--- config.mk ---
export PLATFORM = asap7
export DESIGN_NAME = hazard_forward_ctrl
export DESIGN_NICKNAME = d
export VERILOG_FILES = /design/src/rtl/hazard_forward_ctrl.sv
export SDC_FILE = /design/constraint.sdc
export NUM_CORES = 1
export LEC_CHECK = 0
export ABC_AREA = 1
export CAP_MARGIN = 20
export CORE_MARGIN = 1
export CORE_UTILIZATION = 65
export CORNER = TC
export CTS_BUF_LIST = BUFx4_ASAP7_75t_R BUFx8_ASAP7_75t_R
export DETAILED_ROUTE_END_ITERATION = 6
export DONT_BUFFER_PORTS = 1
export MAX_ROUTING_LAYER = M5
export PLACE_DENSITY = 0.86
export RECOVER_POWER = 25
export SLEW_MARGIN = 20
export SYNTH_ARGS = -nofsm -noshare
export SYNTH_HDL_FRONTEND = slang
export SYNTH_HIERARCHICAL = 1
export SYNTH_MINIMUM_KEEP_SIZE = 0
export SYNTH_SLANG_ARGS = --single-unit
--- constraint.sdc ---
# times in ps, capacitances in fF
create_clock -name clk -period 635 [get_ports clk]
set_input_delay 31.75 -clock clk [delete_from_list [all_inputs] [get_ports clk]]
set_output_delay 31.75 -clock clk [all_outputs]
set_load 1 [all_outputs]
--- src/rtl/hazard_forward_ctrl.sv ---
// Forwarding-select and load-use stall controller for the five-stage MIPS core.
// Tracks its own EX/MEM/WB destination records so outputs never depend on datapath registers.

module hfc_fwd_sel #(
  parameter int NRegBits = 5
) (
  input  logic [NRegBits-1:0] src_i,
  input  logic                ex_vld_i,
  input  logic                mem_hit_en_i,
  input  logic [NRegBits-1:0] mem_wr_i,
  input  logic                wb_hit_en_i,
  input  logic [NRegBits-1:0] wb_wr_i,
  output logic [1:0]          sel_o
);
  always_comb begin
    sel_o = 2'b00;
    if (ex_vld_i) begin
      if (mem_hit_en_i && (mem_wr_i == src_i))     sel_o = 2'b10;
      else if (wb_hit_en_i && (wb_wr_i == src_i))  sel_o = 2'b01;
    end
  end
endmodule

module hazard_forward_ctrl #(
  parameter int NRegBits  = 5,
  parameter int CountBits = 16
) (
  input  logic                 clk,
  input  logic                 reset,
  input  logic [NRegBits-1:0]  ID_Rs,
  input  logic [NRegBits-1:0]  ID_Rt,
  input  logic [NRegBits-1:0]  ID_WriteReg,
  input  logic                 ID_RegWrite,
  input  logic                 ID_MemRead,
  input  logic                 ID_Valid,
  input  logic                 Flush,
  output logic [1:0]           ForwardA,
  output logic [1:0]           ForwardB,
  output logic                 Stall,
  output logic                 Bubble,
  output logic [CountBits-1:0] StallCount
);
  typedef struct packed {
    logic [NRegBits-1:0] rs;
    logic [NRegBits-1:0] rt;
    logic [NRegBits-1:0] wr;
    logic                rw;
    logic                mr;
    logic                vld;
  } ex_rec_t;

  typedef struct packed {
    logic [NRegBits-1:0] wr;
    logic                rw;
    logic                mr;
    logic                vld;
  } mem_rec_t;

  typedef struct packed {
    logic [NRegBits-1:0] wr;
    logic                rw;
    logic                vld;
  } wb_rec_t;

  typedef enum logic {RUN, HOLD} state_t;

  ex_rec_t              ex_q, ex_d;
  mem_rec_t             mem_q;
  wb_rec_t              wb_q;
  state_t               state_q, state_d;
  logic [CountBits-1:0] cnt_q, cnt_d;
  logic                 load_use, stall_c;
  logic                 mem_hit_en, wb_hit_en;
  logic [1:0][NRegBits-1:0] fwd_src;
  logic [1:0][1:0]          fwd_sel;

  assign mem_hit_en = mem_q.vld && mem_q.rw && !mem_q.mr && (mem_q.wr != '0);
  assign wb_hit_en  = wb_q.vld && wb_q.rw && (wb_q.wr != '0);
  assign fwd_src    = {ex_q.rt, ex_q.rs};

  // One selector per EX operand: index 0 is A (rs), index 1 is B (rt)
  for (genvar g = 0; g < 2; g++) begin : g_fwd
    hfc_fwd_sel #(.NRegBits(NRegBits)) u_sel (
      .src_i        (fwd_src[g]),
      .ex_vld_i     (ex_q.vld),
      .mem_hit_en_i (mem_hit_en),
      .mem_wr_i     (mem_q.wr),
      .wb_hit_en_i  (wb_hit_en),
      .wb_wr_i      (wb_q.wr),
      .sel_o        (fwd_sel[g])
    );
  end

  assign ForwardA = fwd_sel[0];
  assign ForwardB = fwd_sel[1];

  assign load_use = ID_Valid && ex_q.vld && ex_q.mr && ex_q.rw && (ex_q.wr != '0) &&
                    ((ex_q.wr == ID_Rs) || (ex_q.wr == ID_Rt));

  always_comb begin
    state_d = RUN;
    stall_c = 1'b0;
    case (state_q)
      RUN: begin
        stall_c = load_use && !Flush;
        if (stall_c) state_d = HOLD;
      end
      HOLD:    state_d = RUN;
      default: state_d = RUN;
    endcase
  end

  // Reset also silences the combinational outputs while it is held
  assign Stall  = reset && stall_c;
  assign Bubble = reset && (stall_c || Flush);

  always_comb begin
    ex_d     = ex_q;
    ex_d.vld = 1'b0;
    if (!Bubble) begin
      ex_d.rs  = ID_Rs;
      ex_d.rt  = ID_Rt;
      ex_d.wr  = ID_WriteReg;
      ex_d.rw  = ID_RegWrite;
      ex_d.mr  = ID_MemRead;
      ex_d.vld = ID_Valid;
    end
    cnt_d = cnt_q;
    if (Stall && (cnt_q != '1)) cnt_d = cnt_q + CountBits'(1);
  end

  always_ff @(posedge clk) begin
    if (!reset) begin
      ex_q    <= '0;
      mem_q   <= '0;
      wb_q    <= '0;
      state_q <= RUN;
      cnt_q   <= '0;
    end else begin
      ex_q    <= ex_d;
      mem_q   <= '{wr: ex_q.wr, rw: ex_q.rw, mr: ex_q.mr, vld: ex_q.vld};
      wb_q    <= '{wr: mem_q.wr, rw: mem_q.rw, vld: mem_q.vld};
      state_q <= state_d;
      cnt_q   <= cnt_d;
    end
  end

  assign StallCount = cnt_q;
endmodule
# Yosys cells after proc, flatten, opt, wreduce, memory -nomap -nowiden

Cells that the tools add are included.

Register bits: 50
Input port bits: 21
Logic and storage cells: 60

Add/subtract/negate cells: 1
Eq/ne operators: 7
Mux-type cells: 9
Bitwise operators: 2
Reductions and logical operators: 26

Operator list:

| cell                                                            | number |
|---|---|
| 5-bit == test                                                   | 6 |
| 1-bit logical AND                                               | 18 |
| 16-bit by 1-bit adder with 16-bit output, second input constant | 1 |
| 16-bit inequality test, second input constant                   | 1 |
| 5-bit nonzero test                                              | 3 |
| 2-bit two-way mux                                               | 4 |
| 1-bit two-way mux                                               | 4 |
| 1-bit logical NOT                                               | 2 |
| 1-bit logical OR                                                | 2 |
| 1-bit NOT                                                       | 2 |
| 1-bit one-hot mux with 2 select lines                           | 1 |
| 2-bit OR reduction                                              | 1 |

# Longest topological paths before layout

Depth in word-level cells: 10
Depth in mapped cells: 11

# By module

Netlist, hierarchy kept.

By module, submodules not included:

| module              | instances | cells each | area each (um^2) |
|---|---|---|---|
| hazard_forward_ctrl | 1         | 289        | 39.060 |
| hfc_fwd_sel         | 2         | 29         | 3.397 |

# Least setup slack after synthesis

OpenSTA, ideal clock, no wires.

Path type: register -> output
From: register ex_q[7] (netlist bit)
To: output port Bubble
Data arrival time: 270.9 ps
Data required time: 603.2 ps
Setup slack: 332.4 ps
Stages on the path, launching flop included: 11
Buffers on the path: 2
Cells stage by stage: DFFHQNx1 > AND2x4 > INVx2 > NOR2x1 > NOR2x1 > INVx1 > AOI21x1 > OAI21x1 > BUFx4f > BUFx6f > INVx1

Longest elaborated chain between the ends: 7
Elaborated cells between the ends (all ways): 10

Ends and longest elaborated chain:

| what                                                  | RTL line | source |
|---|---|---|
| from (decl)                                           | 67       | `ex_rec_t ex_q, ex_d;` |
| from (signal assigned)                                | 134      | `ex_q <= '0;` |
| from (signal assigned)                                | 140      | `ex_q <= ex_d;` |
| 5-bit == test or 5-bit nonzero test (tied branches)   | 98, 97   |  |
| 1-bit logical OR or 1-bit logical AND (tied branches) | 98, 97   |  |
| 1-bit logical AND (*)                                 | 97       | `assign load_use = ID_Valid && ex_q.vld && ex_q.mr && ex_q.rw && (ex_q.wr != '0) &&` |
| 1-bit logical AND (*)                                 | 105      | `stall_c = load_use && !Flush;` |
| 1-bit two-way mux (*)                                 | 103      | `case (state_q)` |
| 1-bit logical OR (*)                                  | 115      | `assign Bubble = reset && (stall_c \|\| Flush);` |
| 1-bit logical AND (*)                                 | 115      |  |
| to (decl)                                             | 40       | `output logic Bubble,` |

Every way passes the cells marked *; elsewhere a longest branch is shown, timed or not.

# Worst setup path after layout

From: register ex_q[3] (netlist bit)
To: output port Bubble

The elaborated chain is that of the path after synthesis.

==> out/results.ini <==
[timing]
fin_tns_setup_ps = 0
rsz0062_at_grt = no
finalCriticalPeriod_ps = 431
hold_violations = 0
timing.slew.headroom_pct = 33.9
setup_viol = 0
fin_skew_ps = 4.73
fmax_mhz = 2320
drv_slew = 0
worst_slew_pin_slew_ps = 211
min_period_over_period_pct = 67.9

[pwr]
p_per_area_mw_per_mm2 = 3560
seqPwrFrac_pct = 56.0
comb_power_share_pct = 17.2
irDropWorstVdd_mv = 1.04
swShare_pct = 26.6
pwr-share-clk_pct = 26.8
leakagePower_nw = 39.0
p_int_uw = 130
power.switching_uw = 47.0

[logic_synthesis]
ys_types = 33
postSynth.topFlopCell = DFFHQNx1
synth_top_area_share_pct = 31.8
syn_area_um2 = 45.9
yosys.cell_count.top_type = INVx1
syn_area_per_cell_um2 = 0.132
synth.area.top_cells = DFFHQNx1 (32%), NOR2x1 (9.7%), XOR2x2 (7.3%), NAND3x1 (7.0%), INVx1 (6.5%)
synth_seq_area_share_pct = 31.8
synthTopCellsByCount = INVx1 (68), NOR2x1 (51), DFFHQNx1 (50)
ys_warn_count = 34
synth_area_leader_cell = DFFHQNx1
async_flop_share_pct = 0
synth-seq-cells = 50
syn_inst = 347
syn_nets = 368

[layout]
fillers = 298
area_growth_pct = 8.36
drive_above_1_share_pct = 27.1
diodes = 0
final_net_count = 401
fin_util_pct = 73.3

[die]
ios = 43
die_h_um = 10.4
start_util_pct = 67.6
dieWidth_um = 10.4
die-area_um2 = 108
num_rows = 30
core_area_um2 = 67.8

[clock_tree]
cts.sinks = 50
htreeDepth = 2
clockBufferDepth = 2
clk_pin_slew_worst_paths_ps = 28
cts_resized = 0
post-cts-setup-buffer-count = 0
cts_inserted_buffers = 5
root_buffer = BUFx4
clock_latency_ps = 59
cts_hold_buf = 38
cts_tree = built

[route]
detail_route.iter0.violations = 28
wirelength_um = 769
drtAntennaViolNets = 0
dr_wl_m3_um = 399
wl_m4_um = 46
viasPerCell = 6.33
vias = 2784
first_pass_iters = 4
drc = 0
wl_per_cell_um = 1.75
drt-m2-wl_um = 290

[worst_setup_path]
arrival_ps = 399
r2r_cells = 9
cp-startpoint = ex_q[3]
reg2reg_from = StallCount[0]
start_kind = flop
cp_cell_sequence = AND2x4 -> INVx2 -> NOR2x1 -> NOR2x1 -> INVx1 -> AOI21x1 -> OAI21x1 -> INVx1
cp_slowest_cell = OAI21x1
required_ps = 603
critPathMaxFanout = 18
cpPeakStageDelay_ps = 109
r2r_setup_slack_ps = 271
regToRegEndpoint = StallCount[5]
critPathKind = flop to primary output
cp-end-kind = primary output

[placement]
port-buffer-count = 0
place_congestion = 0.618
dpl.hpwl_um = 537

[grt]
gr-total-overflow = 0
grt_pass1_wl_um = 1260
grt_pass1_vias = 2741
grt_max_degree = 19
grt_usage_pct = 11.7

[min_path]
hp-class = primary input to flop
whs_endpoint = ex_q[4]
hold_path_startpoint = ID_WriteReg[1]
hold_depth = 4

[run_status]
status = complete, no violations

[run]
maxCapViolations = 0

==> cell usage in the layout (no fill, tap or decap), drive strengths merged <==
cell type and n:
OR5 1, AND2 7, NAND3 21, XOR2 23
OA21 2, NOR3 6, AOI21 15, DFFHQN 50
BUF 46, INV 71, NOR2 56, AND5 1
OAI21 14, AO31 1, XNOR2 17, OAI22 17
AO21 1, NAND2 27, OR3 1, AND3 3
==> registers in the layout (all words and copies together), names as in the netlist <==
register,cells
ex_q,18
StallCount,16
mem_q,8
wb_q,7
state_q,1
==> area by class of cell <==
type | instances | area [um2] | area share [%]
multi-input combinational | 213 | 26.7 | 53.6
sequential | 50 | 14.6 | 29.3
inverter | 71 | 3.15 | 6.34
timing repair buffer | 39 | 2.84 | 5.72
tap | 60 | 1.75 | 3.52
clock buffer | 7 | 0.714 | 1.44
==> kinds of logic after synthesis <==
logic type	count (synthesis)	share of synthesized area [%]
xor+xnor	40	14.3
simple gates	123	29.9
compound gates	50	13.9
flops	50	31.8
buf+inv	84	10.1
==> metal layers <==
layer  GRT usage (%)  share of wire, %
M4              2.55               6.0
M7                 -                 0
M2              18.9                38
M5              2.73               4.2
M6                 -                 0
M3              19.2                52
==> through the flow <==
stage	power, mW	hold slack (ps)	cells	setup WS [ps]	area (um2)
floorplan	0.129	34.7	347	332	45.9
detailed placement	0.129	34.5	395	273	46.2
CTS	0.176	2.35	440	207	49.7
global route	0.180	1.22	440	189	49.7
global placement	0.128	34.0	395	278	46.2
finish	0.177	1.26	440	204	49.7
==> power by group through the flow <==
stage	sequential [mW]	combinational, mW	clock, mW
floorplan	0.102	0.0273	0
global placement	0.103	0.0256	0
detailed placement	0.103	0.0260	0
CTS	0.0990	0.0300	0.0474
global route	0.0993	0.0316	0.0496
finish	0.0991	0.0304	0.0475
==> worst max-delay path, delay by kind of cell (launching register included) <==
family                 cells  cell delay [ps]
AO/OA/AOI/OAI              2              139
AND/OR/NAND/NOR            3               61
buffers and inverters      3               52
flip-flops                 1               85
==> worst max path at each step <==
stage | endpoint | slack (ps) | cells after the start
after global placement | Bubble | 278 | 6
after floorplan | Bubble | 332 | 10
final | Bubble | 204 | 8
after detailed placement | Bubble | 273 | 6
after global routing | Bubble | 189 | 8
after CTS | Bubble | 207 | 6
Power figures use the tool's default switching activity.
